--- src/rtl/misr_sig_analyzer.sv ---
// misr_sig_analyzer: BIST response compactor that sits behind the ripple-carry adder.
// The word {co, sum} is folded into an (N+1)-bit Galois MISR. The number of folded
// samples is fixed by pattern_count, which is captured on start. At the end of a run,
// done is raised and pass compares the frozen signature against golden.
//
// Optional build macro: MISR_MASK_EN
//   When it is defined, an in_mask port is added. Any response bit whose in_mask bit
//   is 1 is blocked, so X or unknown bits cannot enter the signature.
//   When it is undefined, the port is absent and no mask logic is built.
module misr_sig_analyzer #(
  parameter int         N     = 16,
  parameter int         CNT_W = 8,
  parameter logic [N:0] POLY  = 17'h00009,
  parameter logic [N:0] SEED  = 17'h00000
) (
  input  logic             clk,
  input  logic             rst,
  input  logic             start,
  input  logic [CNT_W-1:0] pattern_count,
  input  logic [N:0]       golden,
  input  logic             in_valid,
  input  logic [N-1:0]     sum,
  input  logic             co,
`ifdef MISR_MASK_EN
  input  logic [N:0]       in_mask,
`endif
  output logic             busy,
  output logic             done,
  output logic             pass,
  output logic [N:0]       signature
);

  localparam int W = N + 1;

  typedef enum logic [1:0] {
    IDLE = 2'd0,
    RUN  = 2'd1,
    DONE = 2'd2
  } state_t;

  state_t           state;
  logic [CNT_W-1:0] cnt;
  logic [CNT_W-1:0] cnt_lat;
  logic [W-1:0]     d;
  logic [W-1:0]     sig_next;
  logic             last_sample;

  // Response word that is compacted; masked bits are forced to 0 before folding
`ifdef MISR_MASK_EN
  assign d = {co, sum} & ~in_mask;
`else
  assign d = {co, sum};
`endif

  // Galois MISR step: shift left, feed the MSB back through POLY, and fold in d
  always_comb begin
    sig_next = {signature[W-2:0], 1'b0} ^ (signature[W-1] ? POLY : '0) ^ d;
  end

  // The accepted sample that completes the programmed count
  assign last_sample = (cnt == cnt_lat - 1'b1);

  // Run control FSM with registered busy/done decodes, the MISR, and the sample counter
  always_ff @(posedge clk) begin
    // NOTE: reset is sampled only on the clock edge (synchronous), and every state
    // register uses <= so all of them update together from pre-edge values.
    if (rst) begin
      state     <= IDLE;
      signature <= SEED;
      cnt       <= '0;
      cnt_lat   <= '0;
      busy      <= 1'b0;
      done      <= 1'b0;
    end else begin
      case (state)
        IDLE, DONE: begin
          // A start in DONE restarts the analyzer exactly like a start in IDLE
          if (start) begin
            signature <= SEED;
            cnt       <= '0;
            cnt_lat   <= pattern_count;
            if (pattern_count != '0) begin
              state <= RUN;
              busy  <= 1'b1;
              done  <= 1'b0;
            end else begin
              state <= DONE;
              busy  <= 1'b0;
              done  <= 1'b1;
            end
          end
        end
        RUN: begin
          // start is ignored here; in_valid=0 stalls the run with no update
          if (in_valid) begin
            signature <= sig_next;
            cnt       <= cnt + 1'b1;
            if (last_sample) begin
              state <= DONE;
              busy  <= 1'b0;
              done  <= 1'b1;
            end
          end
        end
        default: begin
          state <= IDLE;
          busy  <= 1'b0;
          done  <= 1'b0;
        end
      endcase
    end
  end

  // While done is high, pass follows golden with no register in the path
  assign pass = done & (signature == golden);

endmodule

--- config.mk ---
export PLATFORM = ihp-sg13g2
export DESIGN_NAME = misr_sig_analyzer
export DESIGN_NICKNAME = d
export VERILOG_FILES = /design/src/rtl/misr_sig_analyzer.sv
export SDC_FILE = /design/constraint.sdc
export NUM_CORES = 1
export LEC_CHECK = 0
export BUFFER_PORTS_ARGS = -buffer_cell sg13g2_buf_2
export CAP_MARGIN = 20
export CORE_ASPECT_RATIO = 1.75
export CORE_MARGIN = 20
export CORE_UTILIZATION = 28
export CTS_BUF_LIST = sg13g2_buf_8
export CTS_CLUSTER_DIAMETER = 60
export DETAILED_ROUTE_END_ITERATION = 7
export PLACE_DENSITY = 0.44
export REMOVE_ABC_BUFFERS = 1
export SYNTH_ARGS = -nofsm -noshare
export SYNTH_HDL_FRONTEND = slang
export SYNTH_SLANG_ARGS = --single-unit
--- constraint.sdc ---
create_clock -name clk -period 1.91 [get_ports clk]
set_input_delay 0.0955 -clock clk [delete_from_list [all_inputs] [get_ports clk]]
set_output_delay 0.0955 -clock clk [all_outputs]
set_load 0.01 [all_outputs]
--- ihp-sg13g2_excerpts/config.mk ---
# From ihp-sg13g2/config.mk (excerpt)
# The design's config.mk overrides what is set with ?=.
export DONT_USE_CELLS += \
sg13g2_lgcp_1 \
sg13g2_sighold \
sg13g2_slgcp_1 \
sg13g2_dfrbp_2
export MIN_ROUTING_LAYER    ?= Metal2
export MAX_ROUTING_LAYER    ?= Metal5
--- ihp-sg13g2_excerpts/tech.lef ---
# From ihp-sg13g2/lef/sg13g2_tech.lef (excerpt)
LAYER Metal2
  TYPE ROUTING ;
  DIRECTION VERTICAL ;
  PITCH 0.48 ;
  WIDTH 0.20 ;
END Metal2
LAYER Metal3
  TYPE ROUTING ;
  DIRECTION HORIZONTAL ;
  PITCH 0.42 ;
  WIDTH 0.20 ;
END Metal3
LAYER Metal4
  TYPE ROUTING ;
  DIRECTION VERTICAL ;
  PITCH 0.48 ;
  WIDTH 0.20 ;
END Metal4
LAYER Metal5
  TYPE ROUTING ;
  DIRECTION HORIZONTAL ;
  PITCH 0.42 ;
  WIDTH 0.20 ;
END Metal5
# From ihp-sg13g2/lef/sg13g2_stdcell.lef (excerpt)
SITE CoreSite
  CLASS CORE ;
  SIZE 0.48 BY 3.78 ;
END CoreSite
--- ihp-sg13g2_excerpts/setRC.tcl ---
# From ihp-sg13g2/setRC.tcl (excerpt)
# kohm/um and pF/um, for estimates until the routed wires are extracted.
set_layer_rc -layer Metal2 -resistance 2.53519E-03 -capacitance 1.69121E-04
set_layer_rc -layer Metal3 -resistance 1.54329E-03 -capacitance 1.82832E-04
set_layer_rc -layer Metal4 -resistance 6.31424E-04 -capacitance 1.66454E-04
set_layer_rc -layer Metal5 -resistance 6.84051E-04 -capacitance 8.57431E-05
set_wire_rc -signal -resistance 2.07259E-03 -capacitance 1.73072E-04
set_wire_rc -clock -resistance 2.48603E-03 -capacitance 1.44812E-04
--- ihp-sg13g2_excerpts/cells.lib ---
/* Parts of the Liberty data used for synthesis and timing (excerpt, values as in the source).
   Cells: for some kinds of gate, the type with the most instances after synthesis of run 1. It also
   covers part of the worst setup path after layout of run 1. Delay tables are given for some arcs
   of that path. Other cells, attributes and tables are omitted. */
/* ihp-sg13g2/lib/sg13g2_stdcell_typ_1p20V_25C.lib */
library (sg13g2_stdcell_typ_1p20V_25C) {
  delay_model : table_lookup;
  capacitive_load_unit (1,pf);
  leakage_power_unit : "1pW";
  time_unit : "1ns";
  voltage_unit : "1V";
  nom_temperature : 25;
  nom_voltage : 1.2;
  operating_conditions (sg13g2_stdcell_typ_1p20V_25C) {
    process : 1;
    temperature : 25;
    voltage : 1.2;
  }
  lu_table_template (TIMING_DELAY_7x7ds1) {
    variable_1 : input_net_transition;
    variable_2 : total_output_net_capacitance;
  }
  cell (sg13g2_a21oi_1) {
    area : 9.072;
    cell_leakage_power : 114.477;
    pin (Y) {
      direction : "output";
      function : "!((A1*A2)+B1)";
      max_capacitance : 0.3;
    }
    pin (A1) {
      direction : "input";
      capacitance : 0.00301392;
    }
    pin (A2) {
      direction : "input";
      capacitance : 0.00304949;
    }
    pin (B1) {
      direction : "input";
      capacitance : 0.00287829;
    }
  }
  cell (sg13g2_buf_1) {
    area : 7.2576;
    pin (X) {
      direction : "output";
      function : "A";
      max_capacitance : 0.3;
      timing () {
        related_pin : "A";
        timing_sense : positive_unate;
        timing_type : combinational;
        cell_rise (TIMING_DELAY_7x7ds1) {
          index_1 ("0.0186, 0.0966, 0.174, 0.3294, 0.6408, 1.263, 2.5074");
          index_2 ("0.001, 0.0234, 0.039, 0.0648, 0.108, 0.18, 0.3");
          values ( \
            "0.0497009, 0.115315, 0.158891, 0.230819, 0.350969, 0.551218, 0.884669", \
            "0.0829743, 0.149228, 0.192875, 0.26469, 0.385024, 0.585176, 0.91895", \
            "0.103788, 0.170779, 0.214343, 0.286279, 0.406452, 0.606907, 0.940268", \
            "0.132908, 0.202704, 0.246186, 0.317797, 0.437829, 0.63809, 0.971759", \
            "0.172056, 0.249008, 0.292117, 0.363637, 0.483223, 0.683356, 1.01661", \
            "0.224761, 0.315172, 0.358203, 0.429152, 0.5489, 0.747993, 1.08054", \
            "0.295565, 0.406667, 0.45348, 0.525325, 0.64542, 0.845755, 1.1786" \
          );
        }
      }
    }
    pin (A) {
      direction : "input";
      capacitance : 0.00226339;
    }
  }
  cell (sg13g2_dfrbpq_1) {
    area : 48.9888;
    cell_leakage_power : 510.516;
    pin (Q) {
      direction : "output";
      function : "IQ";
      max_capacitance : 0.3;
      timing () {
        related_pin : "CLK";
        timing_sense : non_unate;
        timing_type : rising_edge;
        cell_fall (TIMING_DELAY_7x7ds1) {
          index_1 ("0.0186, 0.0966, 0.174, 0.3294, 0.6408, 1.263, 2.5074");
          index_2 ("0.001, 0.0234, 0.039, 0.0648, 0.108, 0.18, 0.3");
          values ( \
            "0.154285, 0.209118, 0.243731, 0.300859, 0.396453, 0.555453, 0.820278", \
            "0.191894, 0.246853, 0.281603, 0.338701, 0.434144, 0.593605, 0.857955", \
            "0.217177, 0.272107, 0.306819, 0.363899, 0.459339, 0.618299, 0.883161", \
            "0.253708, 0.308658, 0.343414, 0.400468, 0.495945, 0.654813, 0.919667", \
            "0.304544, 0.359502, 0.394272, 0.451322, 0.546755, 0.705678, 0.97054", \
            "0.373717, 0.428682, 0.463415, 0.520528, 0.615938, 0.774976, 1.03977", \
            "0.460282, 0.51517, 0.549932, 0.607023, 0.702482, 0.861511, 1.12629" \
          );
        }
      }
    }
    pin (CLK) {
      direction : "input";
      capacitance : 0.00276968;
    }
    pin (D) {
      direction : "input";
      capacitance : 0.00141962;
    }
    pin (RESET_B) {
      direction : "input";
      capacitance : 0.00508666;
    }
    ff (IQ,IQN) {
      clear : "RESET_B'";
      clocked_on : "CLK";
      next_state : "D";
    }
  }
  cell (sg13g2_nand2_1) {
    area : 7.2576;
    cell_leakage_power : 81.2456;
    pin (Y) {
      direction : "output";
      function : "!(A*B)";
      max_capacitance : 0.3;
    }
    pin (A) {
      direction : "input";
      capacitance : 0.00288593;
    }
    pin (B) {
      direction : "input";
      capacitance : 0.00297812;
    }
  }
}
**Word level (Yosys, flattened, before mapping)**

Cells that the tools add are included.

- $add $sub $neg: 2
- $mul: 0
- Div/mod/pow operators: 0
- Magnitude comparators: 0
- Equal/unequal tests: 7
- Shifts and indexed selects: 0
- Multiplexer cells: 22
- Bitwise logic cells: 3
- Reductions and logical operators: 7

Operators with widths:

| operator | number |
|---|---|
| $mux W17 | 2 |
| $pmux W17 S2 | 1 |
| $eq A17 B17 Y1 | 1 |
| $xor A17 B17 Y17 | 1 |
| $xor A17 B4 Y17 | 1 |
| $mux W8 | 2 |
| $pmux W8 S2 | 1 |
| $add A8 B1 Y8 const B | 1 |
| $eq A8 B8 Y1 | 1 |
| $mux W1 | 8 |
| $mux W2 | 4 |
| $reduce_bool A8 Y1 | 1 |
| $sub A8 B1 Y8 const B | 1 |
| $ne A2 B2 Y1 const B | 3 |
| $reduce_and A3 Y1 | 2 |
| $mux W4 | 1 |
| $pmux W1 S2 | 2 |
| $pmux W2 S2 | 1 |
| $eq A2 B1 Y1 const B | 1 |
| $eq A2 B2 Y1 const B | 1 |
| $logic_not A2 Y1 | 1 |
| $reduce_and A2 Y1 | 1 |
| $reduce_bool A2 Y1 | 1 |
| $reduce_or A2 Y1 | 1 |
| $and A1 B1 Y1 | 1 |

- Register bits: 37
- Bits in latches: 0
- RAM bits: 0
- Bits in read-only memories: 0
- Output and inout port bits: 20
- Logic and storage cells: 47
- Memories kept: 0

**Logic depth before layout (Yosys ltp)**

Gate-level depths: netlist of run 1.

- Word-level depth: 5
- Depth in mapped cells: 6
- Mapped depth without buffers: 6

**Worst setup path after synthesis of run 1**

OpenSTA, ideal clock, no wires.

- Kind: flip-flop to flip-flop
- Start point: register cnt_lat[0]
- End point: register state[0]
- Setup time: 0.127 ns
- Data arrival time: 1.119 ns
- Required time: 1.783 ns
- Slack: 0.665 ns
- Stages on the path, launching flop included: 7
- Clock period less this slack: 1.245 ns
- Cells stage by stage: dfrbpq_1 -> nor4_2 -> and2_1 -> mux2_1 -> nor4_2 -> a21oi_1 -> o21ai_1

- Cells in the longest elaborated chain, start to end: 4

Ends and longest elaborated chain:

| item | line | text |
|---|---|---|
| from (decl) | 43 | `logic [CNT_W-1:0] cnt_lat;` |
| from (signal assigned) | 81 | `cnt_lat <= pattern_count;` |
| $sub A8 B1 Y8 | 61 | `assign last_sample = (cnt == cnt_lat - 1'b1);` |
| $eq A8 B8 Y1 | 61 |  |
| $ne A2 B2 Y1 (no line) | -- |  |
| $reduce_and A3 Y1 (no line) | -- |  |
| to (signal assigned) | 68 | `state <= IDLE;` |
| to (signal assigned) | 83 | `state <= RUN;` |
| to (signal assigned) | 87 | `state <= DONE;` |
| to (decl) | 41 | `state_t state;` |

Every way passes these cells.
A chain may end at the register's enable or synchronous reset.

**Worst setup path after layout of run 1**

- Start point: register cnt_lat[0]
- End point: register done

- Cells in the longest elaborated chain, start to end: 4

Ends and longest elaborated chain:

| item | line | text |
|---|---|---|
| $sub A8 B1 Y8 | 61 |  |
| $eq A8 B8 Y1 | 61 |  |
| $ne A2 B2 Y1 (no line) | -- |  |
| $reduce_and A3 Y1 (no line) | -- |  |
| to (signal assigned) | 73 | `done <= 1'b0;` |
| to (signal assigned) | 85 | `done <= 1'b0;` |
| to (signal assigned) | 89 | `done <= 1'b1;` |
| to (decl) | 28 | `output logic done,` |

Every way passes these cells.

**The excerpt's cells in the synthesized netlist of run 1**

Instances and area:

| cell | number | total area (um2) |
|---|---|---|
| nand2_1 | 42 | 304.8 |
| dfrbpq_1 | 35 | 1714.6 |
| a21oi_1 | 31 | 281.2 |
| buf_1 | 10 | 72.6 |
| other types (21) | 132 | 1542.2 |
| total | 250 | 3915.5 |

**Cell delays on the worst setup path of the routed design of run 1**

With extracted wires. A load is pins plus wire; the timer also models wire resistance, so a delay can differ from the table's value at that load.

- Kind: flip-flop to flip-flop
- Clock arrival at the launching flip-flop: 0.1675 ns

Arcs:

| cell | arc | transitions | input wire delay (ns) | input slew (ns) | fanout | load (pF) | cell delay (ns) | arrival at the output (ns) |
|---|---|---|---|---|---|---|---|---|
| dfrbpq_1 | CLK->Q | rise->fall | 0.0000 | 0.0254 | 5 | 0.0212 | 0.2070 | 0.3744 |
| nor4_2 | A->Y | fall->rise | 0.0003 | 0.0728 | 2 | 0.0062 | 0.1600 | 0.5347 |
| buf_1 | A->X | rise->rise | 0.0000 | 0.1149 | 8 | 0.0336 | 0.1825 | 0.7172 |
| and2_1 | B->X | rise->rise | 0.0008 | 0.1430 | 2 | 0.0106 | 0.1444 | 0.8625 |
| mux2_1 | S->X | rise->fall | 0.0001 | 0.0561 | 2 | 0.0114 | 0.1853 | 1.0478 |
| nor4_2 | B->Y | fall->rise | 0.0002 | 0.0584 | 2 | 0.0088 | 0.1660 | 1.2140 |
| nand3_1 | B->Y | rise->fall | 0.0001 | 0.1355 | 1 | 0.0045 | 0.1117 | 1.3258 |
| a21oi_1 | A2->Y | fall->rise | 0.0000 | 0.0730 | 1 | 0.0024 | 0.0832 | 1.4091 |

- Data arrival time: 1.4091 ns
- Required time: 1.9554 ns
- Slack: 0.5464 ns

==> results of run 1 <==
[cell families (layout without fill, tap and decap cells)]
| family | after synthesis | in the layout | synth area share (%) |
|---|---|---|---|
| AND/OR/NAND/NOR | 114 | 114 | 26.0 |
| XOR/XNOR | 45 | 45 | 16.7 |
| multiplexers | 5 | 5 | 2.32 |
| other | 1 | 35 | 0.185 |
| flip-flops | 35 | 35 | 43.8 |
| buffers and inverters | 14 | 97 | 2.41 |
| AO/OA/AOI/OAI | 36 | 36 | 8.57 |
[worst register-to-register path, delay by kind of cell, from the launching register on]
family	cells	stage delay, ns
AND/OR/NAND/NOR	4	0.59
flip-flops	1	0.21
multiplexers	1	0.19
buffers and inverters	1	0.18
AO/OA/AOI/OAI	1	0.08
[state kept, by name, summed over array words and instances (netlist names)]
name	count
cnt	8
cnt_lat	8
state	1
signature	17
done	1
[power by group through the flow]
stage	clock network [mW]	registers, mW	logic, mW
CTS	0.585	1.06	0.217
finish	0.565	1.06	0.214
global placement	0	1.07	0.216
detailed placement	0	1.07	0.216
global route	0.613	1.06	0.240
floorplan	0	1.06	0.117
[cell type report]
type                       count  share of cell area [%]
timing repair buffer          79                    13.8
sequential                    35                    34.1
multi-input combinational    200                    41.8
tie                           35                    5.06
inverter                       4                   0.433
clock buffer                   9                    4.23
clock inverter                 5                   0.542
[path summary, 6_finish.rpt]
kind                                  from           end  slack (ns)  depth (start not counted)
worst max-delay path            cnt_lat[0]          done        0.55                          7
worst min-delay path                   rst  signature[1]        0.07                          2
worst max register to register  cnt_lat[0]          done        0.55                          7
worst min register to register  cnt_lat[7]    cnt_lat[7]        0.31                          2
[routing by layer]
metal   vias up  track usage, %
Metal1     1079               -
Metal2      855            14.0
Metal3       14            7.91
Metal4        0               0
Metal5        -               0
[cells in the final DEF (no fill, tap or decap)]
master    count
nor4_1        6
and2_1        3
or2_1         1
nand2_1      42
nand3b_1      3
tiehi        35
nand3_1      22
or3_1         3
nor4_2        2
dfrbpq_1     35
o21ai_1       3
a21oi_1      31
xor2_1       27
nor2b_1       5
inv_1         9
nor2_1        9
and4_1        2
a21oi_2       1
buf_2        67
nor3_1        7
buf_8         9
buf_1        12
mux2_1        5
nand2b_1      4
nand4_1       5
xnor2_1      18
a21o_1        1
==> run metrics, run 1 <==
status=finished, final reports clean; first-pass GRT wire length=14400 um; register area share after synthesis=43.8%; Comb pwr share=11.7%; count of antenna-violating nets left after detailed routing=0; wl on Metal2=5590 um; startpoint types=register; fin crit share=71.4%; worst slew pin tran=0.349 ns; vias per cell=5.31; Setup TNS Final=0 ns; Metal4 wire length=100 um; Metal3 wire len=3870 um; clock share of power=30.8%; sequential power share=57.6%; # Taps=0; Worst path top cell family by delay=simple AND/OR/NAND/NOR gates; First DRT Iteration DRCs=83; # diodes=0; Initial DRT Pass Iterations=4; final setup vio count=0; post-route non-filler standard cell count=367; share of post-route cells with drive strength above 1=21.5%; multi-input logic area=0.00210 mm2; placed cell count=353; Max Used Layer=Metal4; CP required=1.96 ns; CTS tree=built; Place WS=0.564 ns; placed cell area=0.00478 mm2; Port Buffers=65; Power Total=1.84 mW; max-fanout violation count=0; TritonCTS Buffers=9; Post-CTS Hold Buffers=0; setup repair bufs after CTS=0; Vias=1948; Starting Density=29.2%; ys flop type=dfrbpq_1; cell leakage power=533 nW; CP dominant cell by count=nor4_2; Ys Warns=1; crit-path cells=nor4_2 > buf_1 > and2_1 > mux2_1 > nor4_2 > nand3_1 > a21oi_1; RSZ-0062 raised after global routing=false; Critical Path Max Stage Delay=0.21 ns; max-cap viol count=0; Hold Worst Slack=0.0726 ns; core footprint=0.0134 mm2; Area growth syn-to-layout=28.3%; Worst VDD drop=19800 uV; Yosys top cell area share=43.8%; vias in the first global route=2099; power density cells=366 mW/mm2; post-synthesis cell type count=25; Yosys top cell by area=dfrbpq_1; routability cong.=0.543; Clock Tree Root=buf_8; Filler cells=933; Max Slew Vio Count=0; largest net degree at the start of global routing=9; H-tree depth=3; gr usage total=5.35%; commonest cells in the netlist=nand2_1, dfrbpq_1, a21oi_1, xor2_1, nand3_1; initial antenna violation count=0; clk slew on worst S/H paths=0.03 ns; # clock sinks=35; CP arrival=1.41 ns; Die X=129 um; worst rel slew slack=86.1%; CP Max Fanout=8; CP Class=reg2reg; end-of-flow core utilization=37.4%; hold crit path type=in2reg; Post-Syn Area per Cell=15.7 um2; Std-Cell Rows=40; fin worst setup slack=0.546 ns; post-CTS sizing=0; synthesized instance count=250; switching pwr=0.353 mW; Seq cells post-synth=35; Post-layout nets=410; Post-DP HPWL=7940 um; Netlist Area Pre-Place=0.00392 mm2; Die Height=196 um; CP max stage cell=dfrbpq_1; grt total ovfl=0; drt total wl=9560 um; io pins=66; Die ar.=0.0254 mm2; crit path buf inv count=1; register area=0.00171 mm2; Clock Tree Buf Depth=2; Clock Skews=0.00271 ns; DRC violation count after routing=0; final instance area=0.00502 mm2; final hold violation count=0; Sw Ratio=19.2%; top-count cell post-synth=nand2_1; Crit. End Element=register; synth top area cells=dfrbpq_1, xor2_1, nand2_1, a21oi_1, xnor2_1; FMAX=733 MHz; fin crit period=1.36 ns; DR WL/cell=26.0 um; Worst-Skew Late Latency=0.17 ns; Internal=1.48 mW
(Power assumes the default switching activity.)
==> inputs of run 2 (changes only) <==
--- a/config.mk
+++ b/config.mk
@@ -13,7 +13,7 @@
 export CTS_BUF_LIST = sg13g2_buf_8
 export CTS_CLUSTER_DIAMETER = 60
 export DETAILED_ROUTE_END_ITERATION = 7
-export PLACE_DENSITY = 0.44
+export PLACE_DENSITY = 0.45
 export REMOVE_ABC_BUFFERS = 1
 export SYNTH_ARGS = -nofsm -noshare
 export SYNTH_HDL_FRONTEND = slang
==> constraint.sdc (replaced) <==
create_clock -name clk -period 1.1 [get_ports clk]
set_input_delay 0.055 -clock clk [delete_from_list [all_inputs] [get_ports clk]]
set_output_delay 0.055 -clock clk [all_outputs]
set_load 0.01 [all_outputs]
==> run metrics, run 2 (synthesis results as in run 1) <==
grt total ovfl=0 (unchanged); placed cell area=0.00502 mm2 (+5.0%); # Taps=0 (unchanged); Worst-Skew Late Latency=0.17 ns (about the same); placed cell count=381 (+7.9%); max-cap viol count=0 (unchanged); Critical Path Max Stage Delay=0.19 ns (-0.02 ns); DR WL/cell=23.4 um (-10%); CP Max Fanout=3 (-5); count of antenna-violating nets left after detailed routing=0 (unchanged); CP Class=reg2reg; Die X=129 um (unchanged); drt total wl=9370 um (-2.0%); final setup vio count=2 (+2); max reg flops=17 (unchanged); largest net degree at the start of global routing=9 (unchanged); Clock Tree Buf Depth=2 (unchanged); fin worst setup slack=-0.126 ns (-0.673 ns); share of post-route cells with drive strength above 1=24.5% (+3.0 points); sequential power share=56.3% (-1.3 points); most frequent cells in the layout=buf_2, nand2_1, buf_1; hold crit path type=in2reg; final hold violation count=0 (unchanged); Std-Cell Rows=40 (unchanged); max-fanout violation count=0 (unchanged); H-tree depth=3 (unchanged); biggest regs=signature (17), cnt (8), cnt_lat (8); Post-DP HPWL=7860 um (-0.97%); CP required=1.15 ns (-0.81 ns); first-pass GRT wire length=14300 um (-0.70%); Port Buffers=65 (unchanged); Starting Density=29.2% (unchanged); First DRT Iteration DRCs=90 (+8.4%); Worst VDD drop=4970 uV (-75%); # diodes=0 (unchanged); FMAX=815 MHz (+11%); Metal3 wire len=3660 um (-5.5%); CTS tree=built; vias in the first global route=2126 (+1.3%); fin crit period=1.23 ns (-0.137 ns); Place WS=-0.106 ns (-0.670 ns); worst rel slew slack=92.2% (+6.1 points); switching pwr=0.630 mW (+79%); clock share of power=30.4% (-0.4 points); crit-path cells=buf_2 > xor2_1 > mux2_1 > or3_1 > nor4_2 > a21oi_1 > o21ai_1; post-route non-filler standard cell count=400 (+9.0%); Top reg by flops=signature; fin crit share=111% (+40 points); Max Slew Vio Count=0 (unchanged); final instance area=0.00536 mm2 (+6.6%); clk slew on worst S/H paths=0.03 ns (about the same); CP max stage cell=dfrbpq_1; worst slew pin tran=0.195 ns (-0.154 ns); Initial DRT Pass Iterations=4 (unchanged); Crit. End Element=register; Power Total=3.24 mW (+77%); vias per cell=5.13 (-3.4%); cell leakage power=521 nW (-2.2%); failing checks=setup timing; initial antenna violation count=0 (unchanged); RSZ-0062 raised after global routing=true; TritonCTS Buffers=9 (unchanged); CP arrival=1.27 ns (-0.14 ns); Comb pwr share=13.3% (+1.6 points); status=finished with violations; core footprint=0.0134 mm2 (unchanged); commonest non-fill, non-tap cell in the layout=buf_2; end-of-flow core utilization=39.9% (+2.5 points); Sw Ratio=19.4% (+0.23 points); Hold Worst Slack=0.0602 ns (-0.0124 ns); DRC violation count after routing=0 (unchanged); Clock Tree Root=buf_8; Metal4 wire length=120 um (+20%); Die ar.=0.0254 mm2 (unchanged); Internal=2.61 mW (+76%); Die Height=196 um (unchanged); Setup TNS Final=-0.245 ns (-0.245 ns); startpoint types=register; wl on Metal2=5590 um (about the same); # clock sinks=35 (unchanged); power density cells=606 mW/mm2 (+66%); Post-CTS Hold Buffers=0 (unchanged); gr usage total=5.29% (-0.060 points); crit path buf inv count=1 (unchanged); Clock Skews=0.00407 ns (+0.00136 ns); Post-layout nets=443 (+8.0%); routability cong.=0.533 (-1.8%); io pins=66 (unchanged); Worst path top cell family by delay=simple AND/OR/NAND/NOR gates; Vias=2052 (+5.3%); Area growth syn-to-layout=36.8%
## run 2: worst min-delay path: cells and delay by family
| kind | cells | cell delay, ns |
|---|---|---|
| buf+inv | 1 | 0.06 |
| compound gates | 1 | 0.05 |
| simple gates | 1 | 0.03 |
## run 2: area by class of cell
class,count,area [um2]
timing repair buffer,112,980
fill,888,8070
sequential,35,1720
clock buffer,9,212
multi-input combinational,200,2140
clock inverter,5,27.2
inverter,4,21.8
tie,35,254
## run 2: worst paths after layout
| path | startpoint | to | slack [ns] | cells after the start |
|---|---|---|---|---|
| hold / removal | pattern_count[3] | cnt_lat[3] | 0.06 | 3 |
| setup / recovery | cnt_lat[1] | state[0] | -0.13 | 7 |
| hold reg to reg | cnt_lat[7] | cnt_lat[7] | 0.31 | 2 |
| setup reg to reg | cnt_lat[1] | state[0] | -0.13 | 7 |
## run 2: what timing repair did
action,4_1_cts,5_1_grt
setup buffers,2,3
pin swaps,4,13
gates resized for setup,3,12
setup endpoints to repair,4,26
## run 2: power groups by stage
stage,registers [mW],logic [mW],clock network (mW)
after detailed placement,1.84,0.421,0
after CTS,1.83,0.430,1.01
after floorplan,1.84,0.204,0
final,1.83,0.432,0.986
after global placement,1.84,0.422,0
after global routing,1.83,0.480,1.07
## run 2: routing by layer
metal | vias up | GRT usage [%] | share of wire, %
Metal5 | - | 0 | 0
Metal4 | 0 | 0.125 | 1.3
Metal3 | 24 | 7.55 | 39
Metal2 | 878 | 14.1 | 60
Metal1 | 1150 | - | -
==> inputs of run 3 (changes only) <==
--- a/config.mk
+++ b/config.mk
@@ -13,6 +13,7 @@
 export CTS_BUF_LIST = sg13g2_buf_8
 export CTS_CLUSTER_DIAMETER = 60
 export DETAILED_ROUTE_END_ITERATION = 7
+export MAX_ROUTING_LAYER = Metal4
 export PLACE_DENSITY = 0.45
 export REMOVE_ABC_BUFFERS = 1
 export SYNTH_ARGS = -nofsm -noshare
==> run metrics, run 3 (synthesis results as in run 1) <==
core footprint=0.0134 mm2 (unchanged); Port Buffers=65 (unchanged); DRC violation count after routing=0 (unchanged); critical path endpoint=state[0]; io pins=66 (unchanged); hold crit path type=in2reg; Die ar.=0.0254 mm2 (unchanged); Filler cells=888 (unchanged); RR Endpoint=state[0]; first-pass GRT wire length=14300 um (+0.41%); Crit. End Element=register; worst slew pin tran=0.187 ns (-0.00827 ns); FMAX=815 MHz (about the same); commonest non-fill, non-tap cell in the layout=buf_2; Worst VDD drop=4970 uV (about the same); Clock Tree Buf Depth=2 (unchanged); wl on Metal2=5590 um (about the same); multi-input logic area=0.00214 mm2 (unchanged); DR WL/cell=23.4 um (about the same); routability cong.=0.662 (+24%); biggest regs=signature (17), cnt (8), cnt_lat (8); final instance area=0.00536 mm2 (unchanged); Vias=2058 (+0.29%); Starting Density=29.2% (unchanged); max reg flops=17 (unchanged); placed cell area=0.00502 mm2 (unchanged); placed cell count=381 (unchanged); power density cells=606 mW/mm2 (about the same); Hold Path Depth=3 (unchanged); final hold violation count=0 (unchanged); fin crit period=1.23 ns (+0.000961 ns); Post-DP HPWL=7860 um (unchanged); drt total wl=9370 um (about the same); r2r worst-path depth=7 (unchanged); cell leakage power=521 nW (unchanged); Setup crit start=cnt_lat[1]; Clock Tree Root=buf_8; fin crit share=112% (about the same); reg2reg start=cnt_lat[1]; CTS tree=built; max-fanout violation count=0 (unchanged); share of post-route cells with drive strength above 1=24.5% (unchanged); CP arrival=1.27 ns (about the same); vias in the first global route=2128 (+0.094%); worst rel slew slack=92.6% (+0.33 points); initial antenna violation count=0 (unchanged); Metal4 wire length=106 um (-12%); Worst-Skew Late Latency=0.17 ns (about the same); H-tree depth=3 (unchanged); Reg2Reg Setup Slack=-0.13 ns (about the same); Clock Skews=0.00458 ns (+0.000504 ns); # clock sinks=35 (unchanged); clk slew on worst S/H paths=0.03 ns (about the same); most frequent cells in the layout=buf_2, nand2_1, buf_1; Hold Worst Slack=0.0601 ns (-0.0000637 ns); TritonCTS Buffers=9 (unchanged); Die X=129 um (unchanged); Die Height=196 um (unchanged); fin worst setup slack=-0.127 ns (-0.000961 ns); # Taps=0 (unchanged); Post-layout nets=443 (unchanged); final setup vio count=2 (unchanged); failing checks=setup timing; grt total ovfl=0 (unchanged); Metal3 wire len=3670 um (+0.46%); register area=0.00172 mm2 (unchanged); Top reg by flops=signature; gr usage total=7.28% (+2.0 points); largest net degree at the start of global routing=9 (unchanged); startpoint types=register; max-cap viol count=0 (unchanged); CP required=1.15 ns (about the same); CP Max Fanout=3 (unchanged); Initial DRT Pass Iterations=4 (unchanged); Std-Cell Rows=40 (unchanged); First DRT Iteration DRCs=90 (unchanged); CP Class=reg2reg; RSZ-0062 raised after global routing=true; post-route non-filler standard cell count=400 (unchanged); count of antenna-violating nets left after detailed routing=0 (unchanged); Area growth syn-to-layout=36.8% (unchanged); Max Slew Vio Count=0 (unchanged); status=finished with violations; vias per cell=5.15 (+0.29%); # diodes=0 (unchanged)
[run 3: how the worst min path moves through the flow]
stage / to / slack [ns] / start
after global placement: cnt_lat[3] / 0.24 / pattern_count[3]
after CTS: cnt_lat[3] / 0.05 / pattern_count[3]
after detailed placement: cnt_lat[3] / 0.23 / pattern_count[3]
after global routing: cnt_lat[3] / 0.05 / pattern_count[3]
after floorplan: cnt[0] / 0.11 / rst
final: cnt_lat[3] / 0.06 / pattern_count[3]
[run 3: routing by layer]
layer / track usage (%) / part of all wire, % / vias to the layer above
Metal5: - / 0 / -
Metal4: 0.125 / 1.1 / 0
Metal3: 7.55 / 39 / 24
Metal2: 14.1 / 60 / 885
Metal1: - / - / 1149
[run 3: through the flow]
step	TNS (ns)	utilization, %	power, mW	setup WS (ns)
after floorplan	-1.68	-	2.05	-0.368
after global placement	-0.177	37.4	2.26	-0.0903
after detailed placement	-0.199	37.4	2.26	-0.106
after CTS	-0.167	39.4	3.26	-0.0899
after global routing	-0.663	39.9	3.38	-0.185
final	-0.245	39.9	3.25	-0.127
[run 3: where the power goes]
group	switching, mW	total (mW)	internal, mW
logic	0.225	0.433	0.208
clock network	0.374	0.988	0.613
registers	0.0335	1.83	1.79
total	0.633	3.25	2.61
[run 3: what timing repair did]
| item | in CTS | in global routing |
|---|---|---|
| hold buffers | 0 | 0 |
| resized for setup | 3 | 12 |
| pin swaps | 4 | 13 |
| setup buffers | 2 | 3 |
| endpoints found under the hold margin | 0 | 0 |
| endpoints found under the setup margin | 4 | 26 |
[run 3: worst max-delay path, cell delays in order (launching register included)]
cell	delay, ns
dfrbpq_1	0.19
buf_2	0.09
xor2_1	0.12
mux2_1	0.18
or3_1	0.17
nor4_2	0.17
a21oi_1	0.10
o21ai_1	0.09
[run 3: final cells by class]
cell class,instances,area share (%)
clock buffers,9,3.96
clock inverters,5,0.508
inverters,4,0.407
multi-input cells,200,40.0
flip-flops and latches,35,32.1
tie cells,35,4.74
repair buffers,112,18.3
